### config.mk
export PLATFORM = asap7
export DESIGN_NAME = traffic_phase_ctrl
export DESIGN_NICKNAME = d
export VERILOG_FILES = /design/src/rtl/traffic_pkg.sv /design/src/rtl/traffic_interval_timer.sv /design/src/rtl/traffic_phase_ctrl.sv
export SDC_FILE = /design/constraint.sdc
export NUM_CORES = 1
export LEC_CHECK = 0
export BUFFER_PORTS_ARGS = -buffer_cell BUFx2_ASAP7_75t_R
export CAP_MARGIN = 20
export CORE_MARGIN = 1
export CORE_UTILIZATION = 60
export CORNER = WC
export CTS_BUF_LIST = BUFx16f_ASAP7_75t_R
export DETAILED_ROUTE_END_ITERATION = 7
export PLACE_DENSITY_LB_ADDON = 0.2
export SLEW_MARGIN = 30
export SYNTH_ARGS = -nofsm -noshare
export SYNTH_HDL_FRONTEND = slang
export SYNTH_SLANG_ARGS = --single-unit
### constraint.sdc
# times in ps, capacitances in fF
create_clock -name clk -period 550 [get_ports clk]
set_input_delay 27.5 -clock clk [delete_from_list [all_inputs] [get_ports clk]]
set_output_delay 27.5 -clock clk [all_outputs]
set_load 5 [all_outputs]
### src/rtl/traffic_pkg.sv
// Shared types and defaults for the traffic phase controller: FSM states,
// duration-register select codes and the power-up interval lengths.
package traffic_pkg;

  typedef enum logic [1:0] {
    ST_ALLRED = 2'd0,
    ST_GREEN  = 2'd1,
    ST_YELLOW = 2'd2,
    ST_WALK   = 2'd3
  } state_e;

  typedef enum logic [1:0] {
    SEL_BASE = 2'd0,
    SEL_EXT  = 2'd1,
    SEL_YEL  = 2'd2,
    SEL_WALK = 2'd3
  } prog_sel_e;

  localparam int DEF_T_BASE = 6;
  localparam int DEF_T_EXT  = 3;
  localparam int DEF_T_YEL  = 2;
  localparam int DEF_T_WALK = 4;

  // Width of a phase index; a two-phase controller still needs one bit.
  function automatic int phase_width(input int n_ph);
    return (n_ph > 2) ? $clog2(n_ph) : 1;
  endfunction

endpackage

### src/rtl/traffic_interval_timer.sv
// Down-counting interval timer: loads a duration (0 treated as 1), counts
// down on Tick and flags expiry on the Tick that finds a count of 1.
module traffic_interval_timer
  import traffic_pkg::*;
#(
  parameter int TW = 8
) (
  input  logic          clk,
  input  logic          Reset_n,
  input  logic          load,
  input  logic [TW-1:0] value,
  input  logic          Tick,
  output logic [TW-1:0] count,
  output logic          expired
);

  assign expired = Tick && (count == TW'(1));

  // NOTE: sequential state uses non-blocking assignments so every flop
  // samples the pre-edge values of its inputs.
  always_ff @(posedge clk or negedge Reset_n) begin
    if (!Reset_n) begin
      count <= TW'(1);
    end else if (load) begin
      count <= (value == '0) ? TW'(1) : value;
    end else if (Tick && (count > TW'(1))) begin
      count <= count - TW'(1);
    end
  end

endmodule

### src/rtl/traffic_phase_ctrl.sv
// Multi-phase traffic signal controller with one-shot green extension,
// pedestrian walk service after the last phase and runtime-programmable
// interval durations.
module traffic_phase_ctrl
  import traffic_pkg::*;
#(
  parameter int  N_PH   = 2,
  parameter int  TW     = 8,
  parameter int  T_BASE = DEF_T_BASE,
  parameter int  T_EXT  = DEF_T_EXT,
  parameter int  T_YEL  = DEF_T_YEL,
  parameter int  T_WALK = DEF_T_WALK,
  localparam int PW     = phase_width(N_PH)
) (
  input  logic            clk,
  input  logic            Reset_n,
  input  logic            Tick,
  input  logic [N_PH-1:0] Sensor_Sync,
  input  logic            WR,
  input  logic            Prog_Sync,
  input  logic [1:0]      Prog_Sel,
  input  logic [TW-1:0]   Prog_Val,
  output logic [N_PH-1:0] Green,
  output logic [N_PH-1:0] Yellow,
  output logic [N_PH-1:0] Red,
  output logic            Walk,
  output logic            WR_Reset,
  output logic [PW-1:0]   Phase
);

  localparam logic [PW-1:0] LAST_PH = PW'(N_PH - 1);

  state_e          state_q, state_d;
  logic [PW-1:0]   phase_q, phase_d;
  logic            ext_q, ext_d;
  logic            pending_q, pending_d;
  logic            wr_reset_q, enter_walk;
  logic            restart_q, restart_d;

  logic            tmr_load;
  logic [TW-1:0]   tmr_value;
  logic [TW-1:0]   tmr_count;
  logic            tmr_expired;

  logic [TW-1:0]   dur_q [4];
  logic [N_PH-1:0] lamp_mask;

  // The controller only needs the expiry flag; the raw count is for observation.
  logic            unused_count;
  assign unused_count = ^tmr_count;

  // NOTE: the duration registers are reset because their power-up contents
  // (the T_* defaults) are functional, not scratch storage.
  always_ff @(posedge clk or negedge Reset_n) begin
    if (!Reset_n) begin
      dur_q[SEL_BASE] <= TW'(T_BASE);
      dur_q[SEL_EXT]  <= TW'(T_EXT);
      dur_q[SEL_YEL]  <= TW'(T_YEL);
      dur_q[SEL_WALK] <= TW'(T_WALK);
    end else if (Prog_Sync) begin
      dur_q[Prog_Sel] <= Prog_Val;
    end
  end

  traffic_interval_timer #(.TW(TW)) u_timer (
    .clk     (clk),
    .Reset_n (Reset_n),
    .load    (tmr_load),
    .value   (tmr_value),
    .Tick    (Tick),
    .count   (tmr_count),
    .expired (tmr_expired)
  );

  always_ff @(posedge clk or negedge Reset_n) begin
    if (!Reset_n) begin
      state_q    <= ST_ALLRED;
      phase_q    <= '0;
      ext_q      <= 1'b0;
      pending_q  <= 1'b0;
      wr_reset_q <= 1'b0;
      restart_q  <= 1'b1;
    end else begin
      state_q    <= state_d;
      phase_q    <= phase_d;
      ext_q      <= ext_d;
      pending_q  <= pending_d;
      wr_reset_q <= enter_walk;
      restart_q  <= restart_d;
    end
  end

  // NOTE: every signal driven here gets a default first, so no path through
  // the case tree can infer a latch.
  always_comb begin
    state_d   = state_q;
    phase_d   = phase_q;
    ext_d     = ext_q;
    restart_d = restart_q;
    tmr_load  = 1'b0;
    tmr_value = TW'(1);

    if (Prog_Sync) begin
      state_d   = ST_ALLRED;
      phase_d   = '0;
      ext_d     = 1'b0;
      restart_d = 1'b1;
      tmr_load  = 1'b1;
    end else if (tmr_expired) begin
      tmr_load = 1'b1;
      unique case (state_q)
        ST_GREEN: begin
          if (Sensor_Sync[phase_q] && !ext_q) begin
            ext_d     = 1'b1;
            tmr_value = dur_q[SEL_EXT];
          end else begin
            state_d   = ST_YELLOW;
            tmr_value = dur_q[SEL_YEL];
          end
        end
        ST_YELLOW: state_d = ST_ALLRED;
        ST_ALLRED: begin
          // After a reset or programming restart, the first green is phase 0
          // itself rather than the phase after it.
          restart_d = 1'b0;
          if (!restart_q && pending_q && (phase_q == LAST_PH)) begin
            state_d   = ST_WALK;
            tmr_value = dur_q[SEL_WALK];
          end else begin
            if (!restart_q) begin
              phase_d = (phase_q == LAST_PH) ? '0 : phase_q + PW'(1);
            end
            state_d   = ST_GREEN;
            ext_d     = 1'b0;
            tmr_value = dur_q[SEL_BASE];
          end
        end
        ST_WALK: begin
          phase_d   = '0;
          state_d   = ST_GREEN;
          ext_d     = 1'b0;
          tmr_value = dur_q[SEL_BASE];
        end
        default: ;
      endcase
    end

    // A request seen during the first walk cycle is the one being served.
    enter_walk = (state_d == ST_WALK) && (state_q != ST_WALK);
    pending_d  = enter_walk ? 1'b0 : (pending_q | (WR & ~wr_reset_q));
  end

  always_comb begin
    lamp_mask = N_PH'(1) << phase_q;
    Green     = '0;
    Yellow    = '0;
    Walk      = 1'b0;
    unique case (state_q)
      ST_GREEN:  Green  = lamp_mask;
      ST_YELLOW: Yellow = lamp_mask;
      ST_WALK:   Walk   = 1'b1;
      default:   ;
    endcase
    Red      = ~(Green | Yellow);
    WR_Reset = wr_reset_q;
    Phase    = phase_q;
  end

endmodule

==> metrics.md, run 1 <==
| Metric | Value |
|---|---|
| Number of global-route vias before repair | `around 2500` |
| Drt drc | `0` |
| CTS tree | `built` |
| CP Data Arrival Time | `~520 ps` |
| Clk sinks | `between 40 and 50` |
| Worst skew pair latency | `about 56 ps` |
| Post-CTS resize count | `0` |
| Hold Path Class | `primary input to flip-flop` |
| Sequential power share | `just over 30%` |
| Register bit count reported by yosys | `between 40 and 50` |
| Global Route Usage Sum | `under 10%` |
| Int Power | `about 210 uW` |
| WL M2 | `about 270 microns` |
| GRT busiest layer | `M2` |
| Pwr Density | `roughly 7400 nW/um^2` |
| PnR worst setup slack | `between 50 and 60 ps` |
| Reg2Reg Depth | `6` |
| Reg-to-reg slack, setup | `51 ps` |
| H-tree Lvls | `2` |
| WL M4 | `a little over 80 microns` |
| CP required | `575 ps` |
| Fraction of registers with async set or reset after synthesis | `between 90% and 100%` |
| Pre-CTS WS | `between 50 and 60 ps` |
| Largest net degree at the start of global routing | `27` |
| RSZ-0062 raised after global routing | `no` |
| Row cnt | `29` |
| Final setup vio count | `0` |
| Worst Hold Depth | `3` |
| Cts hold-fix bufs | `0` |
| Largest fanout on the critical path | `10` |
| Gpl congestion | `between 0.6 and 0.7` |
| Via count | `between 2000 and 3000` |
| Port bufs | `25` |
| Max-cap viol count | `0` |
| WL final | `between 700 and 800 microns` |
| RR Startpoint | `Phase` |
| First-pass GRT wire length | `1.22 mm` |
| Post-synth cell types | `34` |
| Wirelength per Cell | `1.87 microns` |
| CTS Root Cell | `BUFx16f` |
| DP Wirelength | `551 microns` |
| Top Ports | `26` |
| Antenna-violating nets left | `0` |
| TNS Setup | `0 ps` |
| Register area share after synthesis | `~45%` |
| Syn Std Cell Area | `about 40 sq um` |
| Cells after Synth | `about 280` |
| Peak supply drop | `between 2000 and 2500 uV` |
| Die height | `around 10 microns` |
| Die W | `~10 microns` |
| M3 usage in global routing | `between 10% and 20%` |
| Core outline area | `about 63 sq um` |
| Peak Freq | `~2 GHz` |
| Final Max Slew Viols | `0` |
| Syn. warnings | `1` |
| Ranking of synthesized cells by area | `DFFASRHQNx1, AO21x1, NOR2x1` |
| Filler cells | `~350` |
| Post-layout minimum cycle time | `499 ps` |
| Worst Setup Path Type | `flip-flop to flip-flop` |
| Logic pwr share | `between 40% and 50%` |
| Hold worst-path end | `pending_q` |
| Final hold vios | `0` |
| Crit Reg-Reg Endpoint | `u_timer.count[0]` |
| Pleak | `approximately 430 nW` |
| Layout area overhead | `16.6%` |
| Max transition margin | `between 30% and 40%` |
| GR M4 Demand/Resource | `roughly 2.6%` |
| Worst setup EP type | `flip-flop` |
| CP Launch Type | `flip-flop` |
| Antenna diode count | `0` |
| WL M3 | `between 300 and 400 microns` |
| Final #Nets | `approximately 360` |
| Max clock buf depth | `2` |
| Via-to-Cell Ratio | `6.97` |
| DIE AREA | `102 sq um` |
| Leading cell type by number of instances after synthesis | `DFFASRHQNx1` |
| Status | `finished, final reports clean` |
| Most used DFF post-synth | `DFFASRHQNx1` |
| Setup Buffers After CTS | `0` |
| Share of layout cells above drive strength 1 | `roughly a quarter` |
| Switching share of power | `a little under two fifths` |
| CTS Buf Count | `5` |
| Aggregate global routing overflow | `0` |
| Sw Pwr | `around 130 uW` |
| Skew final | `~3.6 ps` |
| Worst-margin pin slew | `about 200 ps` |
| Initial Util | `between 60 and 70%` |
| Clk slew on worst S/H paths | `between 15 and 20 ps` |
| Synth top area share | `45.1%` |
| Clk network pwr share | `between 20% and 30%` |
| Leading area contributor after synthesis | `DFFASRHQNx1` |
| Avg Cell Area, Syn | `between 0.1 and 0.15 sq um` |
| Most frequent cells after synthesis | `DFFASRHQNx1, AO21x1, NOR2x1, INVx1, BUFx2` |
| DR pass1 iterations | `2` |
| DR iter-0 viols | `87` |
| Final Cycle Share | `roughly nine tenths` |
| Grt M2 use | `roughly a fifth` |
| Hold_sp | `WR` |
-- layer usage --
layer  part of all wire (%)  vias up
M4                       11       18
M6                        0        0
M3                       52      206
M5                      2.4        0
M2                       35     1555
M7                        0        -
M1                        -     1049
-- flip-flops by register name, indices dropped and copies added, names as in the netlist --
signal and cells:
Phase 1, WR_Reset 1, dur_q 32, ext_q 1, pending_q 1, restart_q 1
state_q 2, u_timer.count 8
-- power by group through the flow --
stage	registers (mW)	clock network, mW	logic (mW)
6_report	0.104	0.0833	0.153
2_1_floorplan	0.101	0	0.142
3_3_place_gp	0.105	0	0.149
3_5_place_dp	0.105	0	0.150
5_1_grt	0.106	0.0862	0.159
4_1_cts	0.104	0.0835	0.151
-- critical path: stages (launching register included) --
cell and delay [ps]:
DFFASRHQNx1 111, INVx4 30, AO21x1 58, AO21x1 84
OA222x2 77, AND5x1 62, AO211x2 42
-- worst max-delay path by stage --
| stage | startpoint | end | slack [ps] | cells past startpoint |
|---|---|---|---|---|
| after floorplan | u_timer.count[2] | u_timer.count[0] | 72 | 8 |
| after global placement | Phase | u_timer.count[0] | 66 | 6 |
| after detailed placement | Phase | u_timer.count[0] | 57 | 6 |
| after CTS | Phase | u_timer.count[0] | 54 | 6 |
| after global routing | Phase | u_timer.count[0] | 39 | 6 |
| final | Phase | u_timer.count[0] | 51 | 6 |
-- cell families (layout without fill, tap and decap cells) --
logic type	count (synthesis)	in the layout	share of synthesized area, %
and+or+nand+nor	95	95	22.8
AOI/OAI and AO/OA	80	80	22.3
buffers and inverters	51	76	8.49
DFF	47	47	45.1
xor gates and xnor gates	3	3	1.22
other	1	47	0.111
-- area by class of cell --
type | count | area, sq um | share of cell area, %
Clock buffer | 5 | 1.60 | 3.48
Clock inverter | 3 | 0.248 | 0.538
Inverter | 29 | 1.31 | 2.85
Multi-Input combinational cell | 178 | 18.3 | 39.7
Sequential cell | 47 | 17.8 | 38.7
Tap cell | 58 | 1.69 | 3.67
Tie cell | 47 | 2.06 | 4.46
Timing Repair Buffer | 39 | 3.03 | 6.58
-- per-stage QoR --
| stage | cells | area [sq um] | utilization (%) | hold slack (ps) | power, mW |
|---|---|---|---|---|---|
| finish | 406 | 46.1 | 73.1 | 5.10 | 0.340 |
| global placement | 392 | 43.6 | 69.2 | 64.5 | 0.254 |
| global route | 406 | 46.1 | 73.1 | 6.20 | 0.351 |
| floorplan | 323 | 41.5 | - | -15.3 | 0.242 |
| CTS | 400 | 45.5 | 72.2 | 3.77 | 0.339 |
| detailed placement | 392 | 43.6 | 69.2 | 65.6 | 0.255 |
-- cell usage in the layout, fill, tap and decap left out, types with 3 or more instances in the layout --
cell type | netlist | final
DFFASRHQNx1 | 47 | 47
TIEHIx1 | 1 | 47
AO21x1 | 40 | 40
NOR2x1 | 36 | 36
BUFx2 | 16 | 32
INVx1 | 28 | 28
AND3x1 | 13 | 13
OR3x1 | 10 | 10
NAND2x1 | 8 | 8
AND4x1 | 8 | 8
OA211x2 | 8 | 8
AOI21x1 | 7 | 7
AND4x2 | 5 | 5
AND2x2 | 5 | 5
OA21x2 | 5 | 5
AOI22x1 | 5 | 5
BUFx16f | 0 | 5
BUFx3 | 0 | 5
OA22x2 | 4 | 4
OAI22x1 | 3 | 3
Note: power is estimated with default switching activity, not from simulation.
==> run 2, diff against run 1 <==
==> constraint.sdc (replaced) <==
# times in ps, capacitances in fF
create_clock -name clk -period 560 [get_ports clk]
set_input_delay 28 -clock clk [delete_from_list [all_inputs] [get_ports clk]]
set_output_delay 28 -clock clk [all_outputs]
set_load 5 [all_outputs]
==> metrics.md, run 2 (same netlist as run 1, synthesis figures left out) <==
| Metric | Value |
|---|---|
| Post-layout minimum cycle time | `around 500 ps` |
| CP required | `584 ps` |
| DIE AREA | `102 sq um` |
| Final setup vio count | `0` |
| Largest net degree at the start of global routing | `27` |
| Core outline area | `63.0 sq um` |
| CP Launch Type | `flip-flop` |
| Worst skew pair latency | `between 50 and 60 ps` |
| Largest fanout on the critical path | `10` |
| Final Cycle Share | `around nine tenths` |
| Layout area overhead | `16.5%` |
| Pleak | `between 400 and 500 nW` |
| Row cnt | `29` |
| Post-route cell area | `roughly 46 sq um` |
| Number of global-route vias before repair | `2517` |
| DR pass1 iterations | `4` |
| Post-Layout Cell Count | `just over 400` |
| Placed cell area | `43.6 sq um` |
| H-tree Lvls | `2` |
| Initial Util | `between 60 and 70%` |
| Antenna diode count | `0` |
| Aggregate global routing overflow | `0` |
| Final #Nets | `364` |
| Hold Path Class | `primary input to flip-flop` |
| Most frequent cells in the layout | `DFFASRHQNx1, TIEHIx1, AO21x1` |
| Register area | `17.8 sq um` |
| Peak Freq | `between 2 and 2.5 GHz` |
| CTS Root Cell | `BUFx16f` |
| Die height | `10.1 microns` |
| CP Data Arrival Time | `521 ps` |
| Multi-input gate area | `between 15 and 20 sq um` |
| Post-placement cell count | `approximately 390` |
| Die W | `around 10 microns` |
| Gpl congestion | `0.636` |
| Worst Setup Path Type | `flip-flop to flip-flop` |
| Peak supply drop | `2980 uV` |
| Share of layout cells above drive strength 1 | `approximately a quarter` |
| Pwr Density | `7200 nW/um^2` |
| Global Route Usage Sum | `under 10%` |
| Top Ports | `26` |
| Final Max Slew Viols | `0` |
| Port bufs | `25` |
| Via-to-Cell Ratio | `6.97` |
| Worst setup EP type | `flip-flop` |
| Most flop-heavy register | `dur_q` |
| Clk sinks | `47` |
| WL final | `749 microns` |
| Top Registers | `dur_q: 32 flops, u_timer.count: 8 flops, state_q: 2 flops` |
| TNS Setup | `0 ps` |
| CTS Buf Count | `5` |
| Max transition margin | `a little over a third` |
| Via count | `around 2800` |
| Worst-margin pin slew | `approximately 200 ps` |
| Filler cells | `about 340` |
| Post-CTS resize count | `0` |
| Cts hold-fix bufs | `0` |
| Max reg flops | `32` |
| CTS tree | `built` |
| First-pass GRT wire length | `between 1 and 1.5 mm` |
| Antenna-violating nets left | `0` |
| Setup Buffers After CTS | `0` |
| DR iter-0 viols | `just over 80` |
| DP Wirelength | `~550 microns` |
| Drt drc | `0` |
| Final hold vios | `0` |
| Wirelength per Cell | `1.85 microns` |
| Final core utilization | `around 73%` |
| RSZ-0062 raised after global routing | `no` |
| Max-cap viol count | `0` |
| Max clock buf depth | `2` |
| Skew final | `~3.5 ps` |
| Clk slew on worst S/H paths | `approximately 16 ps` |
| Status | `finished, final reports clean` |
## run 2: where the power goes
part	leakage, nW	internal, mW	switching (mW)
Combinational	290	0.0697	0.0794
Sequential	107	0.0856	0.0170
Clock	37.8	0.0495	0.0295
Total	434	0.205	0.126
## run 2: final timing paths
| check | start | endpoint | slack (ps) | cells past startpoint |
|---|---|---|---|---|
| worst max-delay path | Phase | u_timer.count[0] | 63 | 6 |
| worst min-delay path | WR | pending_q | 5 | 3 |
| worst max register to register | Phase | u_timer.count[0] | 63 | 6 |
| worst min register to register | u_timer.count[1] | u_timer.count[1] | 98 | 1 |
| max in group asynchronous | Reset_n | u_timer.count[6] | 415 | 2 |
| min in group asynchronous | Reset_n | dur_q[19] | 7 | 1 |
## run 2: layout make-up
type | instances | share of cell area [%]
clock inverter | 2 | 0.349
clock buffer | 5 | 3.49
multi-input combinational | 178 | 39.8
tie | 47 | 4.47
inverter | 29 | 2.85
sequential | 47 | 38.7
timing repair buffer | 39 | 6.69
tap | 58 | 3.68
## run 2: worst max-delay path: stages (launching register included)
cell and delay (ps):
DFFASRHQNx1 111, INVx4 30, AO21x1 57, AO21x1 84
OA222x2 76, AND5x1 62, AO211x2 42
## run 2: metrics by stage
| step | setup WS, ps | hold slack, ps | power, mW |
|---|---|---|---|
| floorplan | 81.7 | -14.8 | 0.238 |
| global placement | 74.6 | 65.1 | 0.249 |
| CTS | 65.4 | 4.98 | 0.329 |
| detailed placement | 69.7 | 66.3 | 0.250 |
| finish | 63.3 | 5.00 | 0.331 |
| global route | 46.0 | 4.69 | 0.341 |
## run 2: metal layers
metal | GRT usage [%] | vias to the layer above | routed length (microns)
M1 | - | 1048 | -
M2 | 22.0 | 1554 | 280
M3 | 19.0 | 201 | 374
M4 | 2.35 | 18 | 76
M5 | 2.41 | 0 | 18
M6 | 0 | 0 | 0
M7 | 0 | - | 0
==> run 3, diff against run 2 <==
--- a/config.mk
+++ b/config.mk
@@ -8,11 +8,12 @@
 export BUFFER_PORTS_ARGS = -buffer_cell BUFx2_ASAP7_75t_R
 export CAP_MARGIN = 20
 export CORE_MARGIN = 1
-export CORE_UTILIZATION = 60
+export CORE_UTILIZATION = 64
 export CORNER = WC
 export CTS_BUF_LIST = BUFx16f_ASAP7_75t_R
 export DETAILED_ROUTE_END_ITERATION = 7
-export PLACE_DENSITY_LB_ADDON = 0.2
+export PLACE_DENSITY = 0.88
+export RECOVER_POWER = 100
 export SLEW_MARGIN = 30
 export SYNTH_ARGS = -nofsm -noshare
 export SYNTH_HDL_FRONTEND = slang
==> constraint.sdc (replaced) <==
# times in ps, capacitances in fF
create_clock -name clk -period 600 [get_ports clk]
set_input_delay 30 -clock clk [delete_from_list [all_inputs] [get_ports clk]]
set_output_delay 30 -clock clk [all_outputs]
set_load 5 [all_outputs]
==> metrics.md, run 3 (same netlist as run 1, synthesis figures left out) <==
| Metric | Value |
|---|---|
| CP Data Arrival Time | `about 590 ps` |
| Slowest cell on crit path | `DFFASRHQNx1` |
| Max transition margin | `35.5%` |
| Final hold slack | `4.61 ps` |
| Most frequent cells in the layout | `DFFASRHQNx1, TIEHIx1, AO21x1` |
| Drt drc | `0` |
| CTS Root Cell | `BUFx16f` |
| Pleak | `about 420 nW` |
| Top Ports | `26` |
| DP Wirelength | `544 microns` |
| Crit-path cells | `INVx4, AO21x1, AO21x1, OA222x2, AND5x1, AO211x2` |
| Most flop-heavy register | `dur_q` |
| Antenna diode count | `0` |
| Critical Path Max Stage Delay | `between 100 and 150 ps` |
| Largest fanout on the critical path | `10` |
| Max reg flops | `32` |
| Skew final | `4.06 ps` |
| Core outline area | `~60 sq um` |
| Largest net degree at the start of global routing | `27` |
| Clk sinks | `47` |
| Sequential power share | `around a third` |
| Worst-margin pin slew | `~210 ps` |
| Most common cell on crit path | `AO21x1` |
| Wirelength per Cell | `around 1.9 microns` |
| Number of global-route vias before repair | `about 2500` |
| Post-Layout Cell Count | `between 300 and 400` |
| WL M2 | `between 200 and 300 microns` |
| CTS tree | `built` |
| Setup Buffers After CTS | `0` |
| H-tree Lvls | `2` |
| Final setup vio count | `0` |
| Via count | `around 2800` |
| Final hold vios | `0` |
| First-pass GRT wire length | `1.22 mm` |
| Final Cycle Share | `between 90% and 100%` |
| Worst setup EP type | `flip-flop` |
| TNS Setup | `0 ps` |
| Post-placement cell count | `approximately 390` |
| Pwr Total | `310 uW` |
| Peak Freq | `1.78 GHz` |
| Layout area overhead | `14.8%` |
| CTS Buf Count | `5` |
| Max clock buf depth | `2` |
| Final Max Slew Viols | `0` |
| Post-layout minimum cycle time | `561 ps` |
| Critical path origin | `Phase` |
| Clk slew on worst S/H paths | `18 ps` |
| DR pass1 iterations | `4` |
| WL M3 | `385 microns` |
| Pwr Density | `approximately 6800 nW/um^2` |
| Crit path buf inv count | `1` |
| Clk network pwr share | `around a quarter` |
| Gpl congestion | `0.615` |
| Int Power | `between 150 and 200 uW` |
| Die height | `approximately 9.9 microns` |
| Worst Setup Path Type | `flip-flop to flip-flop` |
| PnR worst setup slack | `a little under 40 ps` |
| Logic pwr share | `between 40% and 50%` |
| Antenna-violating nets left | `0` |
| Final #Nets | `around 360` |
| WL M4 | `slightly above 90 microns` |
| Hold Path Class | `primary input to asynchronous set/reset pin` |
| Worst skew pair latency | `about 57 ps` |
| Global Route Usage Sum | `9.71%` |
| Share of layout cells above drive strength 1 | `23.1%` |
| Row cnt | `28` |
| RR Startpoint | `Phase` |
| Peak supply drop | `approximately 2300 uV` |
| Cts hold-fix bufs | `0` |
| CP Launch Type | `flip-flop` |
| Highest metal layer with signal wires | `M5` |
| Post-CTS resize count | `0` |
| Die W | `9.86 microns` |
| Switching share of power | `around two fifths` |
| Top Registers | `dur_q: 32 flops, u_timer.count: 8 flops, state_q: 2 flops` |
| WL final | `roughly 760 microns` |
| Initial Util | `between 60% and 70%` |
| Pre-CTS WS | `approximately 53 ps` |
| DR iter-0 viols | `just under 90` |
| Sw Pwr | `119 uW` |
| Status | `finished, final reports clean` |
| RSZ-0062 raised after global routing | `no` |
| Aggregate global routing overflow | `0` |
| CP required | `624 ps` |
| DIE AREA | `roughly 97 sq um` |
| Port bufs | `25` |
| Via-to-Cell Ratio | `a little over 7` |
| Max-cap viol count | `0` |
| Top Family by Delay on Critical Path | `compound AO/OA/AOI/OAI gates` |
[run 3: changes by cell type in the layout (fill, tap and decap cells not counted), sizes merged]
cell and delta:
BUF -6, INV +1
[run 3: path summary, 6_finish.rpt]
check / slack [ps] / depth (start not counted) / end
worst max-delay path: 39 / 6 / u_timer.count[0]
worst min-delay path: 5 / 1 / dur_q[18]
worst max register to register: 39 / 6 / u_timer.count[0]
worst min register to register: 96 / 1 / u_timer.count[1]
max in group asynchronous: 382 / 2 / dur_q[16]
min in group clk: 9 / 3 / pending_q
[run 3: layer usage]
| layer | GRT usage (%) | vias up |
|---|---|---|
| M1 | - | 1037 |
| M2 | 23.0 | 1547 |
| M5 | 2.21 | 0 |
| M6 | 0 | 0 |
| M7 | 0 | - |
| M3 | 19.7 | 236 |
| M4 | 2.50 | 22 |
[run 3: power groups by stage]
stage	Sequential, mW	Combinational [mW]	Clock, mW
after global placement	0.0980	0.133	0
after floorplan	0.0923	0.130	0
after global routing	0.0985	0.141	0.0787
after CTS	0.0973	0.135	0.0762
final	0.0974	0.136	0.0764
after detailed placement	0.0980	0.134	0
[run 3: cell type report]
| cell class | count | area [sq um] |
|---|---|---|
| Tap cell | 56 | 1.63 |
| Fill cell | 288 | 13.8 |
| Sequential cell | 47 | 17.8 |
| Inverter | 29 | 1.31 |
| Tie cell | 47 | 2.06 |
| Clock inverter | 3 | 0.248 |
| Multi-Input combinational cell | 178 | 18.3 |
| Clock buffer | 5 | 1.60 |
| Timing Repair Buffer | 33 | 2.41 |
[run 3: through the flow]
step | cell area, sq um | util (%)
floorplan | 41.5 | -
finish | 45.4 | 76.6
CTS | 45.1 | 76.2
detailed placement | 43.3 | 73.1
global placement | 43.3 | 73.1
global route | 45.4 | 76.6
[run 3: worst reg2reg max path, stage by stage, from the launching register on]
cell         delay, ps
DFFASRHQNx1        138
INVx4               38
AO21x1              79
AO21x1              92
OA222x2             78
AND5x1              62
AO211x2             42
